### src/rtl/spio_link_pkg.sv
// Shared constants and helpers for the serial LED/segment shift link receivers.
package spio_link_pkg;

   localparam int unsigned LED_FRAME_W      = 16;
   localparam int unsigned SEG_FRAME_W      = 64;
   localparam int unsigned SYNC_STAGES_DFLT = 2;
   // Each s_clk phase must outlast the synchronizer plus the edge-history flop.
   localparam int unsigned MIN_PHASE_CLKS   = SYNC_STAGES_DFLT + 1;

   function automatic int unsigned clog2(input int unsigned v);
      int unsigned r;
      r = 0;
      while ((64'd1 << r) < 64'(v)) r++;
      return r;
   endfunction

   function automatic int unsigned min_phase_clks(input int unsigned sync_stages);
      return sync_stages + 1;
   endfunction

endpackage

### src/rtl/sync_edge.sv
// Multi-flop synchronizer for one link input, plus a history flop for rise detection.
module sync_edge #(
   parameter int unsigned SYNC_STAGES = 2
) (
   input  logic clk,
   input  logic rst_n,
   input  logic d,
   output logic level,
   output logic rise
);

   logic [SYNC_STAGES-1:0] sync_q, sync_d;
   logic                   hist_q, hist_d;

   always_comb begin
      sync_d = {sync_q[SYNC_STAGES-2:0], d};
      hist_d = sync_q[SYNC_STAGES-1];
   end

   always_ff @(posedge clk or negedge rst_n) begin
      if (!rst_n) begin
         sync_q <= '0;
         hist_q <= 1'b0;
      end else begin
         sync_q <= sync_d;
         hist_q <= hist_d;
      end
   end

   assign level = sync_q[SYNC_STAGES-1];
   assign rise  = sync_q[SYNC_STAGES-1] & ~hist_q;

endmodule

### src/rtl/spio_shift_rx.sv
// Oversampling receiver that rebuilds the parallel word of the serial shift-register chain.
module spio_shift_rx
   import spio_link_pkg::*;
#(
   parameter int unsigned WIDTH       = LED_FRAME_W,
   parameter int unsigned SYNC_STAGES = SYNC_STAGES_DFLT,
   parameter bit          MSB_FIRST   = 1'b1
) (
   input  logic                          clk,
   input  logic                          RSTN,
   input  logic                          s_clk,
   input  logic                          s_din,
   input  logic                          s_pen,
   input  logic                          s_clrn,
   output logic [WIDTH-1:0]              data_out,
   output logic                          data_valid,
   output logic                          frame_err,
   output logic [clog2(WIDTH+2)-1:0]     bit_cnt
);

   localparam int unsigned CNT_W = clog2(WIDTH + 2);
   localparam logic [CNT_W-1:0] CNT_FULL = CNT_W'(WIDTH);
   localparam logic [CNT_W-1:0] CNT_SAT  = CNT_W'(WIDTH + 1);

   logic clk_lvl_unused, clk_rise;
   logic pen_lvl_unused, pen_rise;
   logic clrn_lvl, clrn_rise_unused;
   logic din_lvl, din_rise_unused;

   sync_edge #(.SYNC_STAGES(SYNC_STAGES)) u_sync_clk (
      .clk(clk), .rst_n(RSTN), .d(s_clk),  .level(clk_lvl_unused), .rise(clk_rise));
   sync_edge #(.SYNC_STAGES(SYNC_STAGES)) u_sync_pen (
      .clk(clk), .rst_n(RSTN), .d(s_pen),  .level(pen_lvl_unused), .rise(pen_rise));
   sync_edge #(.SYNC_STAGES(SYNC_STAGES)) u_sync_clrn (
      .clk(clk), .rst_n(RSTN), .d(s_clrn), .level(clrn_lvl), .rise(clrn_rise_unused));
   // Same depth as s_clk so the sampled bit stays aligned with its shift edge.
   sync_edge #(.SYNC_STAGES(SYNC_STAGES)) u_sync_din (
      .clk(clk), .rst_n(RSTN), .d(s_din),  .level(din_lvl), .rise(din_rise_unused));

   logic [WIDTH-1:0] sr_q, sr_d, sr_shift;
   logic [WIDTH-1:0] data_out_q, data_out_d;
   logic             data_valid_q, data_valid_d;
   logic             frame_err_q, frame_err_d;
   logic [CNT_W-1:0] bit_cnt_q, bit_cnt_d;

   always_comb begin
      sr_shift     = MSB_FIRST ? {sr_q[WIDTH-2:0], din_lvl} : {din_lvl, sr_q[WIDTH-1:1]};
      sr_d         = sr_q;
      bit_cnt_d    = bit_cnt_q;
      data_out_d   = data_out_q;
      data_valid_d = 1'b0;
      frame_err_d  = 1'b0;
      if (!clrn_lvl) begin
         sr_d      = '0;
         bit_cnt_d = '0;
      end else begin
         if (clk_rise) begin
            sr_d      = sr_shift;
            bit_cnt_d = (bit_cnt_q == CNT_SAT) ? bit_cnt_q : bit_cnt_q + 1'b1;
         end
         // Strobe judges the post-shift state so a coincident last bit still counts.
         if (pen_rise) begin
            if (bit_cnt_d == CNT_FULL) begin
               data_out_d   = sr_d;
               data_valid_d = 1'b1;
            end else begin
               frame_err_d  = 1'b1;
            end
            bit_cnt_d = '0;
         end
      end
   end

   always_ff @(posedge clk or negedge RSTN) begin
      if (!RSTN) begin
         sr_q         <= '0;
         data_out_q   <= '0;
         data_valid_q <= 1'b0;
         frame_err_q  <= 1'b0;
         bit_cnt_q    <= '0;
      end else begin
         sr_q         <= sr_d;
         data_out_q   <= data_out_d;
         data_valid_q <= data_valid_d;
         frame_err_q  <= frame_err_d;
         bit_cnt_q    <= bit_cnt_d;
      end
   end

   assign data_out   = data_out_q;
   assign data_valid = data_valid_q;
   assign frame_err  = frame_err_q;
   assign bit_cnt    = bit_cnt_q;

endmodule

### config.mk
export PLATFORM = ihp-sg13g2
export DESIGN_NAME = spio_shift_rx
export DESIGN_NICKNAME = d
export VERILOG_FILES = /design/src/rtl/spio_link_pkg.sv /design/src/rtl/sync_edge.sv /design/src/rtl/spio_shift_rx.sv
export SDC_FILE = /design/constraint.sdc
export NUM_CORES = 1
export LEC_CHECK = 0
export BUFFER_PORTS_ARGS = -buffer_cell sg13g2_buf_2
export CAP_MARGIN = 15
export CORE_UTILIZATION = 45
export DETAILED_ROUTE_END_ITERATION = 12
export MAX_ROUTING_LAYER = Metal4
export PLACE_DENSITY = 0.76
export RECOVER_POWER = 50
export REMOVE_ABC_BUFFERS = 1
export SYNTH_ARGS = -nofsm -noshare
export SYNTH_HDL_FRONTEND = slang
export SYNTH_SLANG_ARGS = --single-unit
### constraint.sdc
create_clock -name clk -period 1.3 [get_ports clk]
set_input_delay 0.065 -clock clk [delete_from_list [all_inputs] [get_ports clk]]
set_output_delay 0.065 -clock clk [all_outputs]
set_load 0.02 [all_outputs]
# Yosys cells after proc, flatten, opt, wreduce, memory -nomap -nowiden
# Cells that the tools add are included.
# classes
add_sub_neg	1
mul	0
n_div	0
magnitude_cmp	0
n_eq_ne	2
n_shift	0
mux	13
n_bitwise	4
n_reduce_logical	1
# op_table
op	count
2-to-1 mux 16 bit	2
2-to-1 mux 5 bit	5
equality test 5 bit, second input constant	2
2-to-1 mux 1 bit	6
adder 5 x 1 -> 5 bit, second input constant	1
AND reduction 3 bit	1
AND 1 bit	2
NOT 1 bit	2
# totals
register_bits	49
latch_bits	0
ramBits	0
romBits	0
inputBits	6
output_inout_bits	23
word_cells	32
memories	0

# Depth between registers and ports, before layout
# Gate-level depths: netlist (run 1).
# logic_depth
ltp_word	8
mapped_depth	7
ltp_nobuf	4

# Cells and area by module
# Synthesis (run 1) repeated with hierarchy kept, for this count alone.
# unflattened
cells_unflattened	137
hier_area_um2	3674.2
# by_module_without_submodules
mod	instances	cells_per_inst	area_each_um2	seq_area_each_um2
spio_shift_rx	1	121	3035.5	1910.6
sync_edge	4	4	159.7	147.0

# Worst setup path before layout (run 1)
# OpenSTA, ideal clock, no wires.
# synth_path
path_kind	reg-to-reg
startpoint	reg bit_cnt_q[0], in the netlist bit_cnt[0]
endpoint	reg data_out_q[10], in the netlist data_out[10]
t_arrival_ps	991
t_required_ps	1181
path_slack_ps	190
stages_incl_launch_ff	8
n_path_buf	3
period_less_slack_ps	1110
cell_sequence	dfrbpq_1 nand3b_1 buf_4 nor4_2 o21ai_1 buf_4 buf_16 mux2_1
# synth_between
elab_chain_len	6
# synth_rtl
element	line	text
start: declaration	spio_shift_rx.sv:44	logic [CNT_W-1:0] bit_cnt_q, bit_cnt_d;
start signal: assignment	spio_shift_rx.sv:86	bit_cnt_q <= bit_cnt_d;
adder 5 x 1 -> 5 bit or equality test 5 bit (tied branches)	spio_shift_rx.sv:59	bit_cnt_d = (bit_cnt_q == CNT_SAT) ? bit_cnt_q : bit_cnt_q + 1'b1;
2-to-1 mux 5 bit	spio_shift_rx.sv:59	
2-to-1 mux 5 bit (*)	spio_shift_rx.sv:57	if (clk_rise) begin
2-to-1 mux 5 bit (*)	spio_shift_rx.sv:53	if (!clrn_lvl) begin
equality test 5 bit (*)	spio_shift_rx.sv:63	if (bit_cnt_d == CNT_FULL) begin
AND reduction 3 bit (no source line) (*)	--	
end signal: assignment	spio_shift_rx.sv:83	data_out_q <= data_out_d;
end: declaration	spio_shift_rx.sv:41	logic [WIDTH-1:0] data_out_q, data_out_d;
# Every way passes the cells marked *; elsewhere a longest branch is shown, timed or not. The select of a mux whose other input is x is not followed.
# A chain may end at the register's enable or synchronous reset.

# Worst setup path after layout (run 1)
# layout_path
startpoint	reg u_sync_clk.hist_q
endpoint	reg data_out_q[4], in the netlist data_out[4]
# layout_between
elab_chain_len	6
# layout_rtl
element	line	text
start: declaration	sync_edge.sv:13	logic hist_q, hist_d;
start signal: assignment	sync_edge.sv:26	hist_q <= hist_d;
NOT 1 bit (*)	sync_edge.sv:31	assign rise = sync_q[SYNC_STAGES-1] & ~hist_q;
AND 1 bit (*)	sync_edge.sv:31	
2-to-1 mux 5 bit	spio_shift_rx.sv:57	
2-to-1 mux 5 bit	spio_shift_rx.sv:53	
equality test 5 bit	spio_shift_rx.sv:63	
AND reduction 3 bit (no source line)	--	
# Marks and branches as above.

==> results of run 1 <==
## registers in the layout, summed over array words and instances, names as in the netlist, 2 cells and up
signal / count
data_out: 16
sr_q: 16
bit_cnt: 5
u_sync_din.sync_q: 2
u_sync_clrn.sync_q: 2
u_sync_pen.sync_q: 2
u_sync_clk.sync_q: 2
## stage by stage
step / power (µW) / hold WS (ns) / instance area, µm² / utilization / setup WS (ns)
2_1_floorplan: 2100 / 0.0972 / 3450 / - / -0.754
3_3_place_gp: 2140 / 0.156 / 3840 / 0.497 / 0.161
3_5_place_dp: 2140 / 0.157 / 3840 / 0.497 / 0.128
4_1_cts: 2730 / 0.200 / 4070 / 0.527 / 0.111
5_1_grt: 2800 / 0.203 / 4070 / 0.527 / 0.0190
6_report: 2710 / 0.199 / 4070 / 0.527 / 0.116
## worst reg2reg max path: stages (launching register included)
cell and delay [ns]:
dfrbpq_1 0.18, nand3b_1 0.16, nor4_2 0.19, o21ai_1 0.18, buf_2 0.19, mux2_1 0.17
## synth_stat cells (all sizes together)
cell type and number:
a21oi 3, and2 17, buf 7, dfrbpq 49, inv 3, mux2 32, nand2 3, nand2b 2
nand3b 1, nor2 5, nor2b 2, nor3 3, nor4 2, o21ai 2, or2 1, or3 2
xnor2 2
## routing by layer
metal | global-route usage | routed length [µm]
Metal2 | 0.127 | 2760
Metal3 | 0.0698 | 2050
Metal4 | 0.00274 | 112
Metal5 | - | 0
## layout make-up
type / instances / area [µm²]
multi-input combinational: 77 / 1040
fill: 418 / 3650
clock inverter: 7 / 38.1
inverter: 3 / 16.3
clock buffer: 9 / 131
sequential: 49 / 2400
timing repair buffer: 49 / 443
## final timing paths
path | from | endpoint | depth (start not counted)
worst min register to register | u_sync_clrn.sync_q[0] | u_sync_clrn.sync_q[1] | 0
worst max-delay path | u_sync_clk.hist_q | data_out[4] | 5
worst max register to register | u_sync_clk.hist_q | data_out[4] | 5
worst min-delay path | u_sync_clrn.sync_q[0] | u_sync_clrn.sync_q[1] | 0
min in group asynchronous | RSTN | u_sync_clk.sync_q[0] | 2
max in group asynchronous | RSTN | u_sync_clk.hist_q | 2
## kinds of logic (layout without fill, tap and decap cells)
family | count (synthesis) | in the layout | share of synthesized area
flops | 49 | 49 | 0.671
simple gates | 38 | 38 | 0.103
mux | 32 | 32 | 0.166
buf+inv | 10 | 68 | 0.0395
compound gates | 5 | 5 | 0.0127
xor+xnor | 2 | 2 | 0.00811
## power breakdown
group | internal, µW | switching [µW]
Clock | 271 | 318
Sequential | 2040 | 5.84
Combinational | 33.9 | 40.8
## timing repair
| action | in CTS | in global routing |
|---|---|---|
| hold buffers | 4 | 0 |
| endpoints found under the hold margin | 4 | 0 |
| resized for setup | 0 | 0 |
==> run metrics, run 1 <==
kind of start point of the critical path=register; initial cell density of the core=0.464; commonest non-fill, non-tap cell in the layout=dfrbpq_1; Inserted Diodes=0; RSZ-0062 raised after global routing=false; CTS tree=done; kind of critical path=register to register; CTS Buffer Depth=2; status=completed; largest net degree at the start of global routing=9; Pre-Repair DR Iteration Count=4; post-synthesis register bit count=49; # DRC=0; crit end category=register; Buf/Inv on CP=1; Post-Synthesis Cells=136; nets@finish=195; crit path DAT=1.29 ns; vias per cell=5.81; antenna-violating nets left=0; post-synth top area share=0.671; Final Hold Viols=0; leakage power=0.251 µW; clk root buf=buf_4; Std-Cell Core Area=7720 µm²; Initial DRC Count=81; Setup Skew=0.00326 ns; top achievable clock speed=845 MHz; worst skew pair latency=0.22 ns; most frequent cells in the layout=dfrbpq_1, buf_2, mux2_1, and2_1, buf_1; Max-Slew Margin vs Limit=0.907; max-fanout violation count=0; post-synth top area cell=dfrbpq_1; first-pass GRT wire length=7970 µm; reg-to-reg slack, setup=0.12 ns; Top delay family on crit path=simple AND/OR/NAND/NOR gates; most area-consuming cells after synthesis=dfrbpq_1, mux2_1, and2_1; GR Util All Layers=0.0668; Setup Buffers After CTS=0; CTS Buf Count=9; CTS sink count=49; Final Cycle Share=0.911; DPL Wire Length=3730 µm; Die Ht=124 µm; vias in the first global route=1,214; crit-path cells=nand3b_1 > nor4_2 > o21ai_1 > buf_2 > mux2_1; Finish-stage setup viols=0; # IOs=29; Routed WL=4920 µm; minimum clock period=1.18 ns; Syn Area/Cell=26.3 µm²; Max Transition Viols Final=0; Peak supply drop=4.15 mV; Hold Path Class=register to register; port buffer count=28; initial antenna violation count=0; P&R area growth vs syn=13.6%; Placed Instances=174; Worst-path clk slew=0.05 ns; Least-Margin Pin Slew=0.232 ns; sequential area share after synthesis=0.671; grt ovf=0; routed vias=1,127; post-DR wirelength/cell=25.4 µm; PwrDens=667 nW/µm²; worst-path maximum fanout=8; Cell Rows=23; Max stage delay cell, worst path=nor4_2; die area=15,400 µm²; share of cells above drive strength 1=0.247; RD Place Congestion=0.590; setup TNS=0 ns; Chip Width=124 µm; # H-tree levels=3; final non-filler cell total=194; warnings from Yosys=1; tap cells=0; post-synthesis cell type count=20; Post-Syn Area=3580 µm²; CP required=1.41 ns; Max Cap Viol=0; CP max stage delay=0.19 ns
Note: power is estimated with default switching activity, not from simulation.
==> run 2, diff against run 1 <==
Settings changed: CELL_PAD_IN_SITES_DETAIL_PLACEMENT set to 2, CELL_PAD_IN_SITES_GLOBAL_PLACEMENT set to 2, CORE_UTILIZATION 45 to 41, PLACE_DENSITY 0.76 to 0.88.
==> run metrics, run 2 (synthesized netlist as in run 1, its figures left out) <==
status=completed; kind of start point of the critical path=register; Routed WL=5720 µm (+16%); Max Cap Viol=0 (unchanged); commonest non-fill, non-tap cell in the layout=dfrbpq_1; port buffer count=28 (unchanged); Critical Path Most Common Cell=buf_1; CP max stage delay=0.22 ns (+0.03 ns); P&R area growth vs syn=13.8%; Hold Path Class=input pin to async pin; DPL Wire Length=4260 µm (+14%); CTS tree=done; vias in the first global route=1,365 (+12%); final non-filler cell total=194 (unchanged); tap cells=0 (unchanged); PwrDens=670 nW/µm² (+0.44%); Metal2 wire length=3450 µm (+25%); WL Metal4=17 µm (-85%); Finish-stage setup viols=0 (unchanged); GR Util All Layers=0.0720 (+0.00522); # IOs=29 (unchanged); # H-tree levels=3 (unchanged); CTS sink count=49 (unchanged); die area=16,500 µm² (+7.0%); CP required=1.41 ns (about the same); Fillers=499 (+19%); RD Place Congestion=0.590 (unchanged); first-pass GRT wire length=9150 µm (+15%); Chip Width=128 µm (+3.4%); Peak supply drop=4.64 mV (+12%); grt ovf=0 (unchanged); vias per cell=6.06 (+4.3%); antenna-violating nets left=0 (unchanged); top achievable clock speed=830 MHz (-1.7%); share of cells above drive strength 1=0.253 (+0.00515); clk root buf=buf_4; CTS Buf Count=9 (unchanged); register area=2400 µm² (unchanged); Inserted Diodes=0 (unchanged); worst skew pair latency=0.23 ns (about the same); crit path DAT=1.32 ns (+0.03 ns); routed vias=1,175 (+4.3%); Least-Margin Pin Slew=0.223 ns (-0.00870 ns); Setup Skew=0.00707 ns (+0.00381 ns); kind of critical path=register to register; leakage power=0.294 µW (+17%); minimum clock period=1.20 ns (+0.0205 ns); Max stage delay cell, worst path=buf_1; Placed Instances=174 (unchanged); pre-CTS setup slack=0.0826 ns (-0.0451 ns); RSZ-0062 raised after global routing=false; crit-path cells=nor2b_1 > buf_1 > buf_1 > mux2_1 > mux2_2; crit end category=register; Max Transition Viols Final=0 (unchanged); largest net degree at the start of global routing=9 (unchanged); worst-path maximum fanout=6 (-2); Worst-path clk slew=0.05 ns (about the same); nets@finish=195 (unchanged); Initial DRC Count=51 (-37%); Cell Rows=24 (+4.3%); Final WS setup=0.0955 ns (-0.0205 ns); initial cell density of the core=0.424 (-0.0399); most frequent cells in the layout=dfrbpq_1, buf_2, mux2_1, and2_1, buf_1; # DRC=0 (unchanged); CTS Buffer Depth=2 (unchanged); post-DR wirelength/cell=29.5 µm (+16%); Die Ht=128 µm (+3.4%); Final Hold Viols=0 (unchanged); Pre-Repair DR Iteration Count=3 (-1); Final Cycle Share=0.927 (+0.0158); Setup Buffers After CTS=0 (unchanged); Util after Layout=0.482 (-0.0445); max-fanout violation count=0 (unchanged); Max-Slew Margin vs Limit=0.911 (+0.00347); WL Metal3=2260 µm (+10%); initial antenna violation count=0 (unchanged); Std-Cell Core Area=8450 µm² (+9.4%); Multi-input gate area=1040 µm² (unchanged)
==> run 2: changes by cell type in the layout (fill, tap and decap cells not counted) <==
| cell | change |
|---|---|
| buf_1 | -1 |
| buf_4 | +1 |
==> run 2: path summary, 6_finish.rpt <==
| path | startpoint | end | slack, ns | depth (start not counted) |
|---|---|---|---|---|
| worst min-delay path | RSTN | data_out[7] | 0.17 | 1 |
| worst min register to register | u_sync_clk.sync_q[0] | u_sync_clk.sync_q[1] | 0.20 | 0 |
| min in group clk | u_sync_clk.sync_q[0] | u_sync_clk.sync_q[1] | 0.20 | 0 |
| worst max-delay path | u_sync_clk.sync_q[1] | data_out[2] | 0.1 | 5 |
| max in group asynchronous | RSTN | sr_q[8] | 0.71 | 3 |
| worst max register to register | u_sync_clk.sync_q[1] | data_out[2] | 0.1 | 5 |
==> run 2: critical path, delay by kind of cell, from the launching register on <==
kind	cells	cell delay, ns
and+or+nand+nor	1	0.14
buffers and inverters	2	0.39
DFF	1	0.20
muxes	2	0.36
==> run 2: where the power goes <==
group	switching (µW)	internal (µW)
clock	332	271
sequential	6.94	2040
combinational	43.0	34.1
==> run 2: what timing repair did <==
item,in CTS,in global routing
gates resized for setup,0,1
hold buffers,4,0
setup endpoints to repair,0,4
endpoints found under the hold margin,4,0
==> run 2: stage by stage <==
step	power, µW	hold slack, ns	area [µm²]	setup TNS [ns]
2_1_floorplan	2100	0.0972	3450	-12.40
3_3_place_gp	2140	0.156	3840	0
3_5_place_dp	2150	0.157	3840	0
4_1_cts	2750	0.0813	4070	0
5_1_grt	2810	0.186	4070	0
6_report	2730	0.171	4070	0
==> run 2: routing by layer <==
layer | GRT usage | up-vias | share of wire
Metal4 | 0 | 0 | 0.0030
Metal1 | - | 610 | -
Metal5 | - | - | 0
Metal2 | 0.145 | 561 | 0.60
Metal3 | 0.0715 | 4 | 0.39
==> run 2: area by class of cell <==
class	count	share of cell area
clock buffers	9	0.0321
clock inverters	7	0.00935
inverters	3	0.00401
multi-input cells	77	0.255
flip-flops and latches	49	0.589
repair buffers	49	0.110
==> run 3, diff against run 2 <==
Settings changed: CORE_UTILIZATION 41 to 43, CTS_BUF_LIST set to sg13g2_buf_4, PLACE_DENSITY 0.88 to 0.92.
==> run metrics, run 3 (synthesized netlist as in run 1, its figures left out) <==
Sw Pwr=388 µW (+1.7%); reg2reg path depth=5 (unchanged); die area=15,900 µm² (-3.4%); initial cell density of the core=0.454 (+0.0301); worst skew pair latency=0.24 ns (about the same); Cell Int Power=2350 µW (about the same); most frequent cells in the layout=dfrbpq_1, buf_2, mux2_1, and2_1, buf_1; Cell Rows=23 (-4.2%); top achievable clock speed=827 MHz (-0.42%); P&R area growth vs syn=13.8% (unchanged); minimum clock period=1.21 ns (+0.00509 ns); sw frac=0.142 (+0.00203); vias per cell=6.10 (+0.77%); largest net degree at the start of global routing=9 (unchanged); Placed Instances=173 (-0.57%); GR Util All Layers=0.0814 (+0.00937); commonest non-fill, non-tap cell in the layout=dfrbpq_1; Worst-path clk slew=0.05 ns (about the same); share of cells above drive strength 1=0.253 (unchanged); DPL Wire Length=4650 µm (+9.2%); # DRC=0 (unchanged); worst-path maximum fanout=8 (+2); kind of critical path=register to register; status=completed; # IOs=29 (unchanged); CP required=1.42 ns (about the same); Die Ht=126 µm (-1.7%); CTS Buffer Depth=2 (unchanged); first-pass GRT wire length=9720 µm (+6.2%); Inserted Diodes=0 (unchanged); Clk pwr share=0.223 (+0.002); port buffer count=28 (unchanged); Fillers=458 (-8.2%); final non-filler cell total=194 (unchanged); PwrDens=671 nW/µm² (+0.23%); nets@finish=195 (unchanged); Setup Skew=0.00509 ns (-0.00198 ns); leakage power=0.259 µW (-12%); # H-tree levels=3 (unchanged); kind of start point of the critical path=register; reg-to-reg slack, setup=0.09 ns (about the same); Hold Path Class=input pin to async pin; Max-Slew Margin vs Limit=0.903 (-0.00811); Std-Cell Core Area=7890 µm² (-6.6%); RSZ-0062 raised after global routing=false; Least-Margin Pin Slew=0.244 ns (+0.0203 ns); Routed WL=6190 µm (+8.2%); Peak supply drop=4.10 mV (-12%); crit end category=register; crit path DAT=1.33 ns (about the same); Max Transition Viols Final=0 (unchanged); clk root buf=buf_4; routed vias=1,184 (+0.77%); grt ovf=0 (unchanged); Final Cycle Share=0.930 (+0.00392); Max Cap Viol=0 (unchanged); post-DR wirelength/cell=31.9 µm (+8.2%); vias in the first global route=1,349 (-1.2%); max-fanout violation count=0 (unchanged); Chip Width=126 µm (-1.7%); CTS tree=done; initial antenna violation count=0 (unchanged); worst reg2reg startpoint=bit_cnt[0]; tap cells=0 (unchanged); power share of the combinational group=0.028 (about the same); Pre-Repair DR Iteration Count=3 (unchanged); Hold Slack=0.0922 ns (-0.0785 ns); CTS Buf Count=9 (unchanged); Reg power frac=0.749 (about the same); Final Hold Viols=0 (unchanged); antenna-violating nets left=0 (unchanged); r2r endpoint=data_out[10]; Finish-stage setup viols=0 (unchanged); CTS sink count=49 (unchanged); RD Place Congestion=0.598 (+1.3%); Initial DRC Count=57 (+12%)
==> run 3: critical path, stage by stage (launching register included) <==
cell and delay, ns:
dfrbpq_1 0.24, nand3b_1 0.18, nor4_2 0.19, o21ai_1 0.15
buf_2 0.18, mux2_1 0.17
==> run 3: repair_timing <==
action                     4_1_cts  5_1_grt
hold endpoints to repair         4        0
resized for setup                0        3
hold buffers                     4        0
setup buffers                    0        1
setup endpoints to repair        0       15
==> run 3: worst max-delay path by stage <==
stage                               to  cells after the start                  from  slack [ns]
after global routing      data_out[10]                      5            bit_cnt[0]       0.003
after floorplan            data_out[0]                      4  u_sync_clk.sync_q[1]       -0.75
after global placement     data_out[0]                      5  u_sync_clk.sync_q[1]        0.16
after CTS                 data_out[10]                      5            bit_cnt[0]        0.02
after detailed placement  data_out[10]                      5            bit_cnt[0]        0.06
final                     data_out[10]                      5            bit_cnt[0]        0.09
==> run 3: stage by stage <==
step | setup slack [ns] | setup TNS, ns | total power [µW] | area (µm²) | utilization
5_1_grt | 0.00348 | 0 | 2830 | 4070 | 0.516
4_1_cts | 0.0178 | 0 | 2760 | 4060 | 0.515
3_3_place_gp | 0.164 | 0 | 2140 | 3830 | 0.485
6_report | 0.0904 | 0 | 2730 | 4070 | 0.516
3_5_place_dp | 0.0576 | 0 | 2150 | 3830 | 0.485
2_1_floorplan | -0.754 | -12.40 | 2100 | 3450 | -
==> run 3: metal layers <==
metal | wire (µm) | up-vias | global-route usage
Metal5 | 0 | - | -
Metal4 | 61 | 0 | 0
Metal3 | 2290 | 8 | 0.0770
Metal2 | 3840 | 568 | 0.169
Metal1 | - | 608 | -
==> run 3: power groups by stage <==
stage / combinational (µW) / sequential, µW / clock [µW]
after CTS: 79.2 / 2050 / 632
after detailed placement: 71.5 / 2080 / 0
after floorplan: 26.9 / 2080 / 0
after global routing: 84.6 / 2050 / 695
after global placement: 67.4 / 2070 / 0
final: 77.6 / 2050 / 609
==> run 3: final cells by class <==
type,count,area [µm²],area share
flip-flops and latches,49,2400,0.589
clock buffers,9,131,0.0321
multi-input cells,77,1040,0.255
repair buffers,49,450,0.110
clock inverters,7,38.1,0.00935
inverters,3,16.3,0.00401
